**src/rtl/window_frame_sequencer_pkg.sv**
```systemverilog
// Shared types and width helpers for the window frame sequencer.
// Purely declarative: no logic, no latency, no flow control.
package winseq_pkg;

   typedef enum logic [2:0] {
      IDLE   = 3'd0,
      CLEAR  = 3'd1,
      RUN    = 3'd2,
      FLUSH  = 3'd3,
      RESYNC = 3'd4
   } state_t;

   function automatic int half_of(input int win_size);
      return win_size / 2;
   endfunction

   // Row counter must reach IMG_H+HALF-1 while the bottom pad rows are pushed.
   function automatic int row_w(input int img_h, input int win_size);
      return (img_h + win_size / 2 > 1) ? $clog2(img_h + win_size / 2) : 1;
   endfunction

   function automatic int col_w(input int img_w);
      return (img_w > 1) ? $clog2(img_w) : 1;
   endfunction

endpackage

```
**src/rtl/window_frame_sequencer_if.sv**
```systemverilog
// Upstream framed pixel stream: valid/ready handshake with sof/eol markers.
// Transfer happens on a cycle where s_valid and s_ready are both high.
interface window_frame_sequencer_if #(
   parameter int DATA_W = 8
) ();
   logic              s_valid;
   logic              s_ready;
   logic [DATA_W-1:0] s_pixel;
   logic              s_sof;
   logic              s_eol;

   modport master (output s_valid, output s_pixel, output s_sof, output s_eol, input s_ready);
   modport slave  (input s_valid, input s_pixel, input s_sof, input s_eol, output s_ready);
endinterface

```
**src/rtl/window_frame_sequencer_pos_counter.sv**
```systemverilog
// Push-position counter (row, col) with line wrap and end-of-image / end-of-flush flags.
// Flags are combinational from the registered position; advances one step per enabled cycle.
module winseq_pos_counter #(
   parameter int IMG_W = 640,
   parameter int IMG_H = 480,
   parameter int HALF  = 1,
   parameter int ROW_W = 9,
   parameter int COL_W = 10
) (
   input  logic             clk,
   input  logic             rst_n,
   input  logic             clr_i,
   input  logic             en_i,
   output logic [ROW_W-1:0] prow_o,
   output logic [COL_W-1:0] pcol_o,
   output logic             col_last_o,
   output logic             last_o,
   output logic             flush_done_o
);
   localparam logic [COL_W-1:0] LAST_COL  = COL_W'(IMG_W - 1);
   localparam logic [ROW_W-1:0] LAST_ROW  = ROW_W'(IMG_H - 1);
   localparam logic [ROW_W-1:0] FLUSH_ROW = ROW_W'(IMG_H + HALF - 1);

   logic [ROW_W-1:0] prow_q, prow_d;
   logic [COL_W-1:0] pcol_q, pcol_d;

   always_ff @(posedge clk or negedge rst_n) begin
      if (!rst_n) begin
         prow_q <= '0;
         pcol_q <= '0;
      end else begin
         prow_q <= prow_d;
         pcol_q <= pcol_d;
      end
   end

   always_comb begin
      prow_d = prow_q;
      pcol_d = pcol_q;
      if (clr_i) begin
         prow_d = '0;
         pcol_d = '0;
      end else if (en_i) begin
         if (pcol_q == LAST_COL) begin
            pcol_d = '0;
            prow_d = prow_q + 1'b1;
         end else begin
            pcol_d = pcol_q + 1'b1;
         end
      end
   end

   assign prow_o       = prow_q;
   assign pcol_o       = pcol_q;
   assign col_last_o   = (pcol_q == LAST_COL);
   assign last_o       = (prow_q == LAST_ROW) && (pcol_q == LAST_COL);
   assign flush_done_o = (prow_q == FLUSH_ROW) && (pcol_q == LAST_COL);

endmodule

```
**src/rtl/window_frame_sequencer.sv**
```systemverilog
// Frame controller ahead of the sliding-window generator: framing check, clear, bottom pad, tags.
// Pushes are combinational under ds_ready; tag lands one cycle after its push. WINSEQ_PERF_EN adds counters.
module window_frame_sequencer
   import winseq_pkg::*;
#(
   parameter int                DATA_W    = 8,
   parameter int                IMG_W     = 640,
   parameter int                IMG_H     = 480,
   parameter int                WIN_SIZE  = 3,
   parameter logic [DATA_W-1:0] PAD_VALUE = '0,
   localparam int               HALF      = half_of(WIN_SIZE),
   localparam int               ROW_W     = row_w(IMG_H, WIN_SIZE),
   localparam int               COL_W     = col_w(IMG_W)
) (
   input  logic                      clk,
   input  logic                      rst_n,
   window_frame_sequencer_if.slave   s_if,
   input  logic                      ds_ready,
   output logic                      w_clear,
   output logic                      w_valid,
   output logic [DATA_W-1:0]         w_pixel,
   output logic                      o_valid,
   output logic [ROW_W-1:0]          o_row,
   output logic [COL_W-1:0]          o_col,
   output logic                      o_edge,
   output logic                      o_pad,
   output logic                      o_eof,
   output logic                      err_sync
`ifdef WINSEQ_PERF_EN
   ,
   output logic [31:0]               perf_frames,
   output logic [31:0]               perf_stalls
`endif
);
   localparam logic [COL_W-1:0] HALF_C   = COL_W'(HALF);
   localparam logic [COL_W-1:0] WRAP_C   = COL_W'(IMG_W - HALF);
   localparam logic [COL_W-1:0] EDGE_C   = COL_W'(WIN_SIZE - 1);
   localparam logic [ROW_W-1:0] HALF_R   = ROW_W'(HALF);
   localparam logic [ROW_W-1:0] TAG_ROW  = ROW_W'(WIN_SIZE - 1);
   localparam logic [ROW_W-1:0] PAD_ROW  = ROW_W'(IMG_H);

   state_t           state_q, state_d;
   logic [ROW_W-1:0] prow;
   logic [COL_W-1:0] pcol;
   logic             col_last, last_px, flush_done;
   logic             push, clr, err, frame_err, eof_push, tag_fire;

   logic             tag_vld_q, tag_edge_q, tag_pad_q, tag_eof_q;
   logic [ROW_W-1:0] tag_row_q;
   logic [COL_W-1:0] tag_col_q;

   winseq_pos_counter #(
      .IMG_W (IMG_W),
      .IMG_H (IMG_H),
      .HALF  (HALF),
      .ROW_W (ROW_W),
      .COL_W (COL_W)
   ) u_pos (
      .clk          (clk),
      .rst_n        (rst_n),
      .clr_i        (clr),
      .en_i         (push),
      .prow_o       (prow),
      .pcol_o       (pcol),
      .col_last_o   (col_last),
      .last_o       (last_px),
      .flush_done_o (flush_done)
   );

   assign frame_err = (s_if.s_sof && ((prow != '0) || (pcol != '0))) || (s_if.s_eol != col_last);

   always_ff @(posedge clk or negedge rst_n) begin
      if (!rst_n) state_q <= IDLE;
      else        state_q <= state_d;
   end

   always_comb begin
      state_d     = state_q;
      s_if.s_ready = 1'b0;
      clr         = 1'b0;
      push        = 1'b0;
      err         = 1'b0;
      w_pixel     = '0;
      case (state_q)
         IDLE: begin
            s_if.s_ready = !s_if.s_sof;
            if (s_if.s_valid) begin
               if (s_if.s_sof) state_d = CLEAR;
               else            err     = 1'b1;
            end
         end
         CLEAR: begin
            clr     = 1'b1;
            state_d = RUN;
         end
         RUN: begin
            s_if.s_ready = ds_ready;
            w_pixel      = s_if.s_pixel;
            if (s_if.s_valid && ds_ready) begin
               if (frame_err) begin
                  err     = 1'b1;
                  state_d = RESYNC;
               end else begin
                  push = 1'b1;
                  if (last_px) state_d = FLUSH;
               end
            end
         end
         FLUSH: begin
            w_pixel = PAD_VALUE;
            push    = ds_ready;
            if (ds_ready && flush_done) state_d = IDLE;
         end
         RESYNC: begin
            s_if.s_ready = !s_if.s_sof;
            if (s_if.s_valid && s_if.s_sof) state_d = CLEAR;
         end
         default: state_d = IDLE;
      endcase
   end

   assign w_clear  = clr;
   assign w_valid  = push;
   assign err_sync = err;
   assign eof_push = push && (state_q == FLUSH) && flush_done;
   // Windows only exist once WIN_SIZE rows are buffered in the generator.
   assign tag_fire = push && (prow >= TAG_ROW);

   always_ff @(posedge clk or negedge rst_n) begin
      if (!rst_n) begin
         tag_vld_q  <= 1'b0;
         tag_edge_q <= 1'b0;
         tag_pad_q  <= 1'b0;
         tag_eof_q  <= 1'b0;
         tag_row_q  <= '0;
         tag_col_q  <= '0;
      end else begin
         tag_vld_q  <= tag_fire;
         tag_edge_q <= tag_fire && (pcol < EDGE_C);
         tag_pad_q  <= tag_fire && (prow >= PAD_ROW);
         tag_eof_q  <= tag_fire && eof_push;
         if (tag_fire) begin
            tag_row_q <= prow - HALF_R;
            tag_col_q <= (pcol >= HALF_C) ? (pcol - HALF_C) : (pcol + WRAP_C);
         end
      end
   end

   assign o_valid = tag_vld_q;
   assign o_row   = tag_row_q;
   assign o_col   = tag_col_q;
   assign o_edge  = tag_edge_q;
   assign o_pad   = tag_pad_q;
   assign o_eof   = tag_eof_q;

`ifdef WINSEQ_PERF_EN
   logic [31:0] perf_frames_q, perf_stalls_q;

   always_ff @(posedge clk or negedge rst_n) begin
      if (!rst_n) begin
         perf_frames_q <= '0;
         perf_stalls_q <= '0;
      end else begin
         if (tag_eof_q) perf_frames_q <= perf_frames_q + 32'd1;
         if (((state_q == RUN) || (state_q == FLUSH)) && !ds_ready)
            perf_stalls_q <= perf_stalls_q + 32'd1;
      end
   end

   assign perf_frames = perf_frames_q;
   assign perf_stalls = perf_stalls_q;
`endif

endmodule
```
**src/flat_wrapper.sv**
```systemverilog
// flat-port wrapper written by rule: the top's interface ports become plain ports
module window_frame_sequencer_flat import winseq_pkg::*;
#(
   parameter int                DATA_W    = 8,
   parameter int                IMG_W     = 640,
   parameter int                IMG_H     = 480,
   parameter int                WIN_SIZE  = 3,
   parameter logic [DATA_W-1:0] PAD_VALUE = '0,
   localparam int               HALF      = half_of(WIN_SIZE),
   localparam int               ROW_W     = row_w(IMG_H, WIN_SIZE),
   localparam int               COL_W     = col_w(IMG_W)
)
  (clk, rst_n, ds_ready, w_clear, w_valid, w_pixel, o_valid, o_row, o_col, o_edge, o_pad, o_eof, err_sync, s_if_s_valid, s_if_s_pixel, s_if_s_sof, s_if_s_eol, s_if_s_ready);
  window_frame_sequencer_if #(.DATA_W(DATA_W)) s_if_i ();
  input  logic clk;
  input  logic rst_n;
  input  logic ds_ready;
  output logic w_clear;
  output logic w_valid;
  output logic [DATA_W-1:0] w_pixel;
  output logic o_valid;
  output logic [ROW_W-1:0] o_row;
  output logic [COL_W-1:0] o_col;
  output logic o_edge;
  output logic o_pad;
  output logic o_eof;
  output logic err_sync;
  input wire logic [$bits(s_if_i.s_valid)-1:0] s_if_s_valid;
  input wire logic [$bits(s_if_i.s_pixel)-1:0] s_if_s_pixel;
  input wire logic [$bits(s_if_i.s_sof)-1:0] s_if_s_sof;
  input wire logic [$bits(s_if_i.s_eol)-1:0] s_if_s_eol;
  output wire logic [$bits(s_if_i.s_ready)-1:0] s_if_s_ready;
  assign s_if_i.s_valid = s_if_s_valid;
  assign s_if_i.s_pixel = s_if_s_pixel;
  assign s_if_i.s_sof = s_if_s_sof;
  assign s_if_i.s_eol = s_if_s_eol;
  assign s_if_s_ready = s_if_i.s_ready;
  window_frame_sequencer #(.DATA_W(DATA_W), .IMG_W(IMG_W), .IMG_H(IMG_H), .WIN_SIZE(WIN_SIZE), .PAD_VALUE(PAD_VALUE)) u_core (.clk(clk), .rst_n(rst_n), .s_if(s_if_i), .ds_ready(ds_ready), .w_clear(w_clear), .w_valid(w_valid), .w_pixel(w_pixel), .o_valid(o_valid), .o_row(o_row), .o_col(o_col), .o_edge(o_edge), .o_pad(o_pad), .o_eof(o_eof), .err_sync(err_sync));
endmodule
```
**config.mk**
```make
export PLATFORM = ihp-sg13g2
export DESIGN_NAME = window_frame_sequencer_flat
export DESIGN_NICKNAME = d
export VERILOG_FILES = /design/src/rtl/window_frame_sequencer_pkg.sv /design/src/rtl/window_frame_sequencer_if.sv /design/src/rtl/window_frame_sequencer_pos_counter.sv /design/src/rtl/window_frame_sequencer.sv /design/src/flat_wrapper.sv
export SDC_FILE = /design/constraint.sdc
export NUM_CORES = 1
export LEC_CHECK = 0
export ABC_CLOCK_PERIOD_IN_PS = 2400
export BUFFER_PORTS_ARGS = -buffer_cell sg13g2_buf_4
export CAP_MARGIN = 20
export CORE_MARGIN = 24
export CORE_UTILIZATION = 35
export DETAILED_ROUTE_END_ITERATION = 7
export PLACE_DENSITY_LB_ADDON = 0.2
export REMOVE_ABC_BUFFERS = 1
export SETUP_SLACK_MARGIN = 0.2
export SLEW_MARGIN = 15
export SYNTH_ARGS = -nofsm -noshare
export SYNTH_HDL_FRONTEND = slang
export SYNTH_HIERARCHICAL = 1
export SYNTH_SLANG_ARGS = --single-unit
```
**constraint.sdc**
```tcl
create_clock -name clk -period 2.4 [get_ports clk]
set_input_delay 0.24 -clock clk [delete_from_list [all_inputs] [get_ports clk]]
set_output_delay 0.24 -clock clk [all_outputs]
set_load 0.005 [all_outputs]
```
# Word-level counts from Yosys, hierarchy flattened
# Index checks and enable logic that the tools add are counted.
[totals]
regBits = 45
input_bits = 14
out_inout_bits = 35
word_cells = 81
[op_classes]
addsub = 5
n_lt_le_gt_ge = 4
eq_ne = 14
mux = 26
reduce_logical = 23
[ops]
columns = ["operator", "count"]
rows = [
  ["10-bit 2-to-1 mux", 4],
  ["9-bit 2-to-1 mux", 3],
  ["3-bit 2-to-1 mux", 7],
  ["9-bit == test, second input constant", 2],
  ["3-bit one-hot mux with 5 select lines", 1],
  ["1-bit logical AND", 12],
  ["10-bit by 1-bit adder with 10-bit output, second input constant", 1],
  ["10-bit adder, second input constant", 1],
  ["10-bit == test, second input constant", 1],
  ["10-bit by 1-bit greater-or-equal comparator with 1-bit output, second input constant", 1],
  ["10-bit by 2-bit < comparator with 1-bit output, second input constant", 1],
  ["10-bit nonzero test", 1],
  ["10-bit by 1-bit subtractor with 10-bit output, second input constant", 1],
  ["9-bit by 1-bit adder with 9-bit output, second input constant", 1],
  ["9-bit by 2-bit greater-or-equal comparator with 1-bit output, second input constant", 1],
  ["9-bit greater-or-equal comparator, second input constant", 1],
  ["9-bit nonzero test", 1],
  ["9-bit by 1-bit subtractor with 9-bit output, second input constant", 1],
  ["8-bit 2-to-1 mux", 1],
  ["1-bit 2-to-1 mux", 7],
  ["3-bit by 2-bit == test with 1-bit output, second input constant", 2],
  ["2-bit by 1-bit inequality test with 1-bit output, second input constant", 3],
  ["1-bit one-hot mux with 2 select lines", 3],
  ["6-bit AND reduction", 1],
  ["11 further kinds", 14],
]

# Longest topological paths before layout
# Gate-level depths: netlist of run 1.
[depth]
depth_word = 10
mapped_depth = 11
depth_no_buf = 11

# Cells and area by module
# Netlist of run 1, hierarchy kept.
[modules_own_cells]
columns = ["mod", "n_inst", "cells_per_inst", "area_each_um2", "seq_area_each_um2"]
rows = [
  ["window_frame_sequencer", 1, 150, 2750.6, 1273.7],
  ["winseq_pos_counter", 1, 115, 1963.1, 930.8],
]

# Worst setup path before layout of run 1
# No wires, ideal clock.
[synth_path]
path_type = "register to register"
startpoint = "register u_core.u_pos.pcol_q[4] (netlist: u_core/u_pos/pcol_o[4])"
endpoint = "register u_core.u_pos.prow_q[8] (netlist: u_core/u_pos/prow_o[8])"
setup_time_ps = 122
t_arrival_ps = 1946
required_time_ps = 2278
setup_slack_ps = 333
path_stages_with_launch = 12
n_path_buf = 0
period_less_slack_ps = 2067
cell_sequence = "dfrbpq_1 > nand3_1 > nor4_2 > xnor2_1 > nand3_1 > nor3_1 > nor2_1 > o21ai_1 > and3_1 > nand2b_2 > nor4_2 > mux2_1"
[synth_via]
elab_cells_between_ends = 12
cone_classes = "2 x eq/ne; 3 x mux; 7 x reduce/logical"
[synth_rtl]
columns = ["element", "line_no", "text"]
rows = [
  ["start, declared", "window_frame_sequencer_pos_counter.sv:25", "logic [COL_W-1:0] pcol_q, pcol_d;"],
  ["start signal, assigned", "window_frame_sequencer_pos_counter.sv:33", "pcol_q <= pcol_d;"],
  ["10-bit == test", "window_frame_sequencer_pos_counter.sv:55", "assign col_last_o = (pcol_q == LAST_COL);"],
  ["via u_core.col_last", "window_frame_sequencer.sv:45", "logic col_last, last_px, flush_done;"],
  ["1-bit inequality test", "window_frame_sequencer.sv:70", "assign frame_err = (s_if.s_sof && ((prow != '0) || (pcol != '0))) || (s_if.s_eol != col_last);"],
  ["1-bit logical OR", "window_frame_sequencer.sv:70", ""],
  ["1-bit 2-to-1 mux", "window_frame_sequencer.sv:100", "if (frame_err) begin"],
  ["1-bit 2-to-1 mux", "window_frame_sequencer.sv:99", "if (s_if.s_valid && ds_ready) begin"],
  ["1-bit one-hot mux with 2 select lines", "window_frame_sequencer.sv:84", "case (state_q)"],
  ["via w_valid", "flat_wrapper.sv:19", "output logic w_valid;"],
  ["2-bit nonzero test (no line)", "-", ""],
  ["2-bit AND reduction (no line)", "-", ""],
  ["end signal, assigned", "window_frame_sequencer_pos_counter.sv:32", "prow_q <= prow_d;"],
  ["end, declared", "window_frame_sequencer_pos_counter.sv:24", "logic [ROW_W-1:0] prow_q, prow_d;"],
]
# The timed path passes the listed nets, and every way through them passes these cells.
# A chain may end at the register's enable or synchronous reset.

# Worst setup path after layout of run 1
[layout_path]
startpoint = "register u_core.u_pos.pcol_q[0] (netlist: u_core/u_pos/pcol_o[0])"
endpoint = "register u_core.u_pos.pcol_q[9] (netlist: u_core/u_pos/pcol_o[9])"
[layout_via]
elab_cells_between_ends = 14
cone_classes = "1 x add/sub; 2 x eq/ne; 6 x mux; 5 x reduce/logical"
[layout_rtl]
columns = ["element", "line_no"]
rows = [
  ["10-bit == test *", "window_frame_sequencer_pos_counter.sv:55"],
  ["via u_core.col_last", "window_frame_sequencer.sv:45"],
  ["1-bit inequality test", "window_frame_sequencer.sv:70"],
  ["1-bit logical OR", "window_frame_sequencer.sv:70"],
  ["1-bit 2-to-1 mux", "window_frame_sequencer.sv:100"],
  ["1-bit 2-to-1 mux", "window_frame_sequencer.sv:99"],
  ["1-bit one-hot mux with 2 select lines", "window_frame_sequencer.sv:84"],
  ["2-bit nonzero test (no line)", "-"],
]
# Mark *: on every way through the listed nets, which the timed path passes. The rest lies on a longest branch. The select of a mux whose other input is x is not followed.

==> results of run 1 <==
-- logic make-up after synthesis --
| family | count (synthesis) |
|---|---|
| XOR/XNOR | 19 |
| buffers and inverters | 24 |
| multiplexers | 30 |
| AO/OA/AOI/OAI | 22 |
| flip-flops | 45 |
| AND/OR/NAND/NOR | 125 |
-- area by class of cell --
class / count / area [sq um]
Inverter: 15 / 81.6
Clock buffer: 9 / 131
Sequential cell: 45 / 2210
Fill cell: 809 / 7530
Clock inverter: 3 / 16.3
Multi-Input combinational cell: 196 / 2270
Timing Repair Buffer: 73 / 882
-- timing repair --
item                       CTS  global route
setup endpoints to repair    0            18
gates resized for setup      0             7
setup buffers                0             1
-- flip-flops by register name, indices dropped and copies added, names as in the netlist --
| signal | cells |
|---|---|
| u_core/o_col | 10 |
| u_core/u_pos/pcol_o | 10 |
| u_core/o_row | 9 |
| u_core/u_pos/prow_o | 9 |
| u_core/state_q | 3 |
| u_core/o_edge | 1 |
| u_core/o_eof | 1 |
| u_core/o_pad | 1 |
| u_core/o_valid | 1 |
-- power groups by stage --
stage | Combinational (mW) | Sequential [mW] | Clock, mW
floorplan | 0.296 | 1.15 | 0
global placement | 0.539 | 1.14 | 0
detailed placement | 0.539 | 1.14 | 0
CTS | 0.542 | 1.12 | 0.320
global route | 0.617 | 1.13 | 0.353
finish | 0.540 | 1.12 | 0.309
-- routing by layer --
metal	GRT usage	up-vias	part of all wire
Metal5	0	-	0
Metal4	0.00170	0	0.027
Metal3	0.0767	44	0.46
Metal2	0.116	915	0.51
Metal1	-	1097	-
-- per-stage QoR --
step,setup slack (ns),hold slack (ns),instance area [sq um]
floorplan,0.271,0.307,4540
CTS,0.270,0.192,5560
detailed placement,0.300,0.313,5410
global route,0.201,0.193,5590
global placement,0.354,0.311,5410
finish,0.390,0.201,5590
-- worst max-delay path: stages, from the launching register on --
cell and delay [ns]:
dfrbpq_1 0.22, nand4_1 0.17, nor4_2 0.20, xnor2_1 0.14
nand3_1 0.12, nor3_2 0.10, nor2_2 0.09, o21ai_1 0.11
buf_2 0.13, nand3_1 0.13, nor3_2 0.20, mux2_1 0.20
a21oi_1 0.07
-- cells in the mapped netlist (7+ instances only) --
cell | n | area, sq um
nand3_1 | 10 | 90.7
xor2_1 | 10 | 145
o21ai_1 | 12 | 109
xnor2_1 | 9 | 131
nor2b_1 | 10 | 90.7
nand4_1 | 7 | 76.2
nor2_1 | 32 | 232
and2_1 | 11 | 99.8
nand2_1 | 14 | 102
nand2b_1 | 7 | 63.5
mux2_1 | 30 | 544
nor4_2 | 8 | 174
nor3_1 | 8 | 72.6
inv_1 | 15 | 81.6
dfrbpq_1 | 45 | 2200
-- worst max-delay path by stage --
stage                                        end  slack, ns                    from  cells past startpoint
after detailed placement  u_core/u_pos/pcol_o[9]       0.30  u_core/u_pos/pcol_o[4]                     12
after floorplan                  u_core/o_col[0]       0.27  u_core/u_pos/pcol_o[4]                      7
final                     u_core/u_pos/pcol_o[9]       0.39  u_core/u_pos/pcol_o[0]                     12
after CTS                 u_core/u_pos/pcol_o[9]       0.27  u_core/u_pos/pcol_o[4]                     12
after global placement    u_core/u_pos/prow_o[8]       0.35  u_core/u_pos/pcol_o[4]                     11
after global routing      u_core/u_pos/pcol_o[9]       0.20  u_core/u_pos/pcol_o[0]                     12
==> results.cfg, run 1 <==
[synth]
synth_comb_area_leader = simple AND/OR/NAND/NOR gates
avgSynthCellArea_sq_um = 17.8
yosysUniqueCellTypes = 33
synth_flop_cell = dfrbpq_1
synth_cells = 265
yosysWarningCount = 5
synth_mux_area_frac = 0.115
yosys.area_share.simple = 0.260
synth-compound-area-share = 0.0446
ys_seq_area_frac = 0.468
synthXorXnorAreaFrac = 0.0585
ys_seq_elements = 45
netlist_area_sq_um = 4710

[clock_tree]
hold_buffers = 0
cts_sinks = 45
clockBufferDepth = 2
htree_levels = 3
cts_tree = done
ctsRootBufferMaster = buf_4
clk_pin_slew_ns = 0.04
insertion_delay_ns = 0.24
cts-buffers-inserted = 9

[critical_path]
r2r_setup_slack_ns = 0.39
r2r_start = u_core/u_pos/pcol_o[0]
path_class = flop to flop
cp.arrival_ns = 2.12
reg2reg_depth = 12
cp_max_fo = 5
rr_endpoint = u_core/u_pos/pcol_o[9]
setup.worst_path.start_class = flop
end_kind = flop
required_ns = 2.51

[timing]
worst_pin_slew_ns = 0.543
rsz0062_at_grt = no
fin_crit_sh = 0.838
fin_setup_tns_ns = 0
final.min_clock_period_ns = 2.01
final-setup-viol-count = 0
drv_fanout = 0
fmax_ghz = 0.497
drv_slew = 0
skew_ns = 0.00741
finalHoldViolations = 0
relSlewSlack = 0.783

[layout]
final_cells = 341
nNetsFinal = 354
mostFrequentLayoutCells = buf_4 (57), dfrbpq_1 (42), nor2_1 (31), mux2_1 (30), buf_1 (23)
drive_gt1_frac = 0.235
num_antenna_cells = 0
final_util = 0.426
syn2layout_area_growth_pct = 18.6
layout_commonest_cell = buf_4

[place]
routabilityCongestion = 0.563
dp_hpwl_microns = 6840
dp_cells = 328
portBuffers = 48

[route]
ant_nets = 0
routed-wl-metal3_microns = 4090
wl_metal2_microns = 4520
drc = 0
num_vias = 2056
wl_metal4_microns = 235
wl_per_cell_microns = 25.9
drt_iter0_drc = 134
via_per_inst = 6.03
first_pass_iters = 4
wl_microns = 8850

[floorplan]
die_y_microns = 164
dieArea_sq_um = 26900
die_w_microns = 164
initial_core_util = 0.359
rows = 30
tap_cells = 0
coreArea_sq_um = 13100
ios = 49

[grt]
overflow = 0
grt_first_pass_wirelength_microns = 14400
grt_pass1_vias = 2236
antenna_found_initial = 0
grt_use_total = 0.0474
grt_max_degree = 9

[hold_path]
worstHoldPathType = input port to flop
hold_start = s_if_s_valid
hold_path_end = u_core/state_q[0]
hold_path_depth = 3

[power_and_ir_drop]
p_int_mw = 1.48
leakage_nw = 499
cellPowerDensity_nw_per_um2 = 353
seqPwrFrac = 0.570
clock_power_share = 0.157
comb_power_share = 0.274
finalPower_mw = 1.97
peakVddDrop_mv = 2.84
switching_power_uw = 493
p_sw_frac = 0.250

[run_status]
status = complete, no violations

[job]
cap_violations = 0
Power figures use the tool's default switching activity.
==> run 2: changes to the inputs <==
ABC_CLOCK_PERIOD_IN_PS = 2100   (was 2400)
clock period = 2.1 ns   (was 2.4 ns; I/O delays follow)
==> results.cfg, run 2 (same netlist as run 1, synthesis figures left out) <==
[run_status]
status = complete, no violations

[critical_path]
setup.worst_path.start_class = flop
required_ns = 2.21
path_class = flop to flop
end_kind = flop
cp.arrival_ns = 2.08
r2r_setup_slack_ns = 0.13
cp_max_fo = 4

[clock_tree]
clockBufferDepth = 2
ctsRootBufferMaster = buf_4
cts-buffers-inserted = 9
hold_buffers = 0
cts_tree = done
insertion_delay_ns = 0.23
htree_levels = 3
cts_sinks = 45
clk_pin_slew_ns = 0.05

[timing]
worst_pin_slew_ns = 0.477
fin_crit_sh = 0.940
rsz0062_at_grt = yes
final-setup-viol-count = 0
fmax_ghz = 0.507
final.min_clock_period_ns = 1.97
relSlewSlack = 0.810
drv_slew = 0
skew_ns = 0.00481
finalHoldViolations = 0
fin_setup_tns_ns = 0
timing.hold.ws_ns = 0.172
drv_fanout = 0

[power_and_ir_drop]
peakVddDrop_mv = 5.38
cellPowerDensity_nw_per_um2 = 388
leakage_nw = 488
finalPower_mw = 2.29

[route]
dr.max_layer_used = Metal4
wl_metal4_microns = 133
wl_per_cell_microns = 24.3
ant_nets = 0
wl_microns = 9030
drt_iter0_drc = 137
drc = 0
wl_metal2_microns = 4870
num_vias = 2157
via_per_inst = 5.80
routed-wl-metal3_microns = 4030
first_pass_iters = 4

[grt]
grt_use_total = 0.0467
antenna_found_initial = 0
grt_first_pass_wirelength_microns = 14200
grt_pass1_vias = 2174
grt_max_degree = 9
overflow = 0

[layout]
syn2layout_area_growth_pct = 25.3
fillers = 772
mostFrequentLayoutCells = buf_4 (58), buf_1 (48), dfrbpq_1 (45), nor2_1 (32), mux2_1 (30)
final_util = 0.450
num_antenna_cells = 0
drive_gt1_frac = 0.239
fin_area_sq_um = 5900
nNetsFinal = 385
layout_commonest_cell = buf_4

[floorplan]
die_y_microns = 164
tap_cells = 0
ios = 49
dieArea_sq_um = 26900
die_w_microns = 164
rows = 30
coreArea_sq_um = 13100
initial_core_util = 0.359

[place]
dpl_cell_area_sq_um = 5470
routabilityCongestion = 0.561
dp_hpwl_microns = 6940
portBuffers = 48

[job]
cap_violations = 0

[hold_path]
worstHoldPathType = input port to flop
[run 2: cell count changes in the layout (fill, tap and decap cells not counted), sizes merged]
cell / delta
buf: +31
[run 2: what timing repair did]
| action | 4_1_cts | 5_1_grt |
|---|---|---|
| setup buffers | 13 | 12 |
| pin swaps | 7 | 14 |
| cloned | 0 | 0 |
| setup endpoints to repair | 11 | 35 |
| gates resized for setup | 3 | 11 |
[run 2: power breakdown]
| group | switching [mW] | internal [mW] |
|---|---|---|
| registers | 0.0365 | 1.24 |
| clock network | 0.188 | 0.162 |
| logic | 0.345 | 0.320 |
[run 2: layout make-up]
cell class	instances	area, sq um	area share
multi-input combinational	196	2320	0.393
clock inverter	3	16.3	0.00277
timing repair buffer	104	1150	0.195
sequential	45	2200	0.373
clock buffer	9	131	0.0221
inverter	15	81.6	0.0138
[run 2: worst max-delay path, stage by stage, from the launching register on]
cell and delay [ns]:
dfrbpq_1 0.19, nand3_1 0.15, nor4_2 0.23, xnor2_1 0.14, nand3_1 0.12, nor3_1 0.12
nor2_1 0.06, o21ai_1 0.13, buf_2 0.12, nand3_1 0.12, nor3_2 0.19, mux2_1 0.21
a21oi_2 0.07
[run 2: worst paths after layout]
kind / from / endpoint / depth (start not counted)
max: u_core/u_pos/pcol_o[3] / u_core/u_pos/pcol_o[9] / 12
min: s_if_s_valid / u_core/state_q[0] / 3
max reg2reg: u_core/u_pos/pcol_o[3] / u_core/u_pos/pcol_o[9] / 12
min reg2reg: u_core/o_col[6] / u_core/o_col[6] / 1
max in group asynchronous: rst_n / u_core/o_col[1] / 4
min in group asynchronous: rst_n / u_core/u_pos/prow_o[1] / 1
[run 2: through the flow]
| step | instances | worst slack (ns) |
|---|---|---|
| final | 372 | 0.127 |
| after detailed placement | 335 | 0.125 |
| after global placement | 335 | 0.219 |
| after CTS | 360 | 0.163 |
| after floorplan | 256 | -0.0295 |
| after global routing | 372 | -0.0178 |
[run 2: layer usage]
metal	vias up	GRT usage
Metal1	1163	-
Metal4	0	0
Metal3	41	0.0751
Metal5	-	0
Metal2	953	0.116
==> run 3: changes to the inputs <==
BUFFER_PORTS_ARGS = not set   (was -buffer_cell sg13g2_buf_4)
DONT_BUFFER_PORTS = 1   (was not set)
==> results.cfg, run 3 (same netlist as run 1, synthesis figures left out) <==
[grt]
grt_max_degree = 46
grt_use_total = 0.0454
grt_first_pass_wirelength_microns = 13500
grt_pass1_vias = 1990
antenna_found_initial = 0
overflow = 0

[critical_path]
path_cells = nand4_1, nor4_2, xnor2_1, nand3_1, nor3_2, nor2_2, o21ai_1, and3_2, nand2b_2, buf_8, nor4_2, mux2_1
r2r_start = u_core/u_pos/pcol_o[2]
crit_path_max_incr_delay_ns = 0.21
cp.arrival_ns = 2.00
rr_endpoint = u_core/u_pos/prow_o[7]
cp_slowest_cell = nor4_2
setup.worst_path.start_class = flop
path_class = flop to flop
end_kind = flop
path_common_cell = nor4_2
cp_max_fo = 8
crit_family = simple AND/OR/NAND/NOR gates
worst-path-buf-inv = 1
r2r_setup_slack_ns = 0.22
reg2reg_depth = 12
required_ns = 2.22

[layout]
drive_gt1_frac = 0.124
syn2layout_area_growth_pct = 5.62
fillers = 847
ff_latch_area_sq_um = 2210
layout_commonest_cell = dfrbpq_1
multi_input_area_sq_um = 2290
mostFrequentLayoutCells = dfrbpq_1 (42), nor2_1 (31), mux2_1 (30), buf_1 (27), inv_1 (18)
num_antenna_cells = 0
nNetsFinal = 312

[place]
dp_hpwl_microns = 6390
routabilityCongestion = 0.600
portBuffers = 0

[route]
via_per_inst = 6.30
wl_metal2_microns = 4420
wl_metal4_microns = 45
wl_microns = 8460
drc = 0
wl_per_cell_microns = 28.3
drt_iter0_drc = 81
num_vias = 1884
routed-wl-metal3_microns = 3990
ant_nets = 0
dr.max_layer_used = Metal4
first_pass_iters = 4

[timing]
final-setup-viol-count = 0
final.min_clock_period_ns = 1.88
rsz0062_at_grt = yes
drv_fanout = 0
fmax_ghz = 0.532
worst_pin_slew_ns = 0.485
relSlewSlack = 0.807
fin_crit_sh = 0.895
skew_ns = 0.00348
finalHoldViolations = 0
drv_slew = 0
timing.hold.ws_ns = 0.0752

[hold_path]
worstHoldPathType = input port to async pin

[floorplan]
die_w_microns = 164
rows = 30
tap_cells = 0
dieArea_sq_um = 26900
initial_core_util = 0.359
coreArea_sq_um = 13100
die_y_microns = 164
ios = 49

[clock_tree]
cts-buffers-inserted = 9
clk_pin_slew_ns = 0.05
htree_levels = 3
cts_sinks = 45
clockBufferDepth = 2
ctsRootBufferMaster = buf_4
hold_buffers = 0
cts_tree = done
insertion_delay_ns = 0.24

[power_and_ir_drop]
leakage_nw = 523
peakVddDrop_mv = 3.20
cellPowerDensity_nw_per_um2 = 435
finalPower_mw = 2.17

[run_status]
status = complete, no violations

[job]
cap_violations = 0
-- run 3: through the flow --
stage                      util  cell area, sq um  worst slack (ns)  instances  setup TNS [ns]
after CTS                 0.372              4890             0.192        293               0
after global placement    0.359              4720             0.186        280               0
final                     0.380              4980             0.221        299               0
after global routing      0.380              4980            0.0718        299               0
after floorplan               -              4540           -0.0295        256          -0.560
after detailed placement  0.359              4720             0.158        280               0
-- run 3: report_power, final --
part	internal, mW	total (mW)	switching, mW
clock network	0.162	0.353	0.191
registers	1.24	1.28	0.0380
logic	0.223	0.535	0.311
-- run 3: area by class of cell --
| type | instances | share of cell area |
|---|---|---|
| Timing Repair Buffer | 31 | 0.0507 |
| Clock inverter | 3 | 0.00328 |
| Sequential cell | 45 | 0.444 |
| Inverter | 15 | 0.0164 |
| Clock buffer | 9 | 0.0262 |
| Multi-Input combinational cell | 196 | 0.460 |
-- run 3: per-layer routing --
| layer | up-vias | global-route usage |
|---|---|---|
| Metal3 | 14 | 0.0747 |
| Metal1 | 1013 | - |
| Metal5 | - | 0 |
| Metal4 | 0 | 0 |
| Metal2 | 857 | 0.111 |
-- run 3: what timing repair did --
item                                    CTS  global route
endpoints found under the setup margin    7            16
pin swaps                                 0            15
endpoints found under the hold margin     0             0
cloned                                    0             0
setup buffers                             1             6
gates resized for setup                   1            10
-- run 3: worst max path at each step --
stage                                       from                      to  slack, ns  depth (start not counted)
after floorplan           u_core/u_pos/pcol_o[4]         u_core/o_col[0]      -0.03                          7
after global routing      u_core/u_pos/pcol_o[2]  u_core/u_pos/pcol_o[9]       0.07                         11
after CTS                 u_core/u_pos/pcol_o[0]  u_core/u_pos/prow_o[8]       0.19                         12
final                     u_core/u_pos/pcol_o[2]  u_core/u_pos/prow_o[7]       0.22                         12
after detailed placement  u_core/u_pos/pcol_o[0]  u_core/u_pos/prow_o[8]       0.16                         11
after global placement    u_core/u_pos/pcol_o[6]  u_core/u_pos/prow_o[8]       0.19                         10
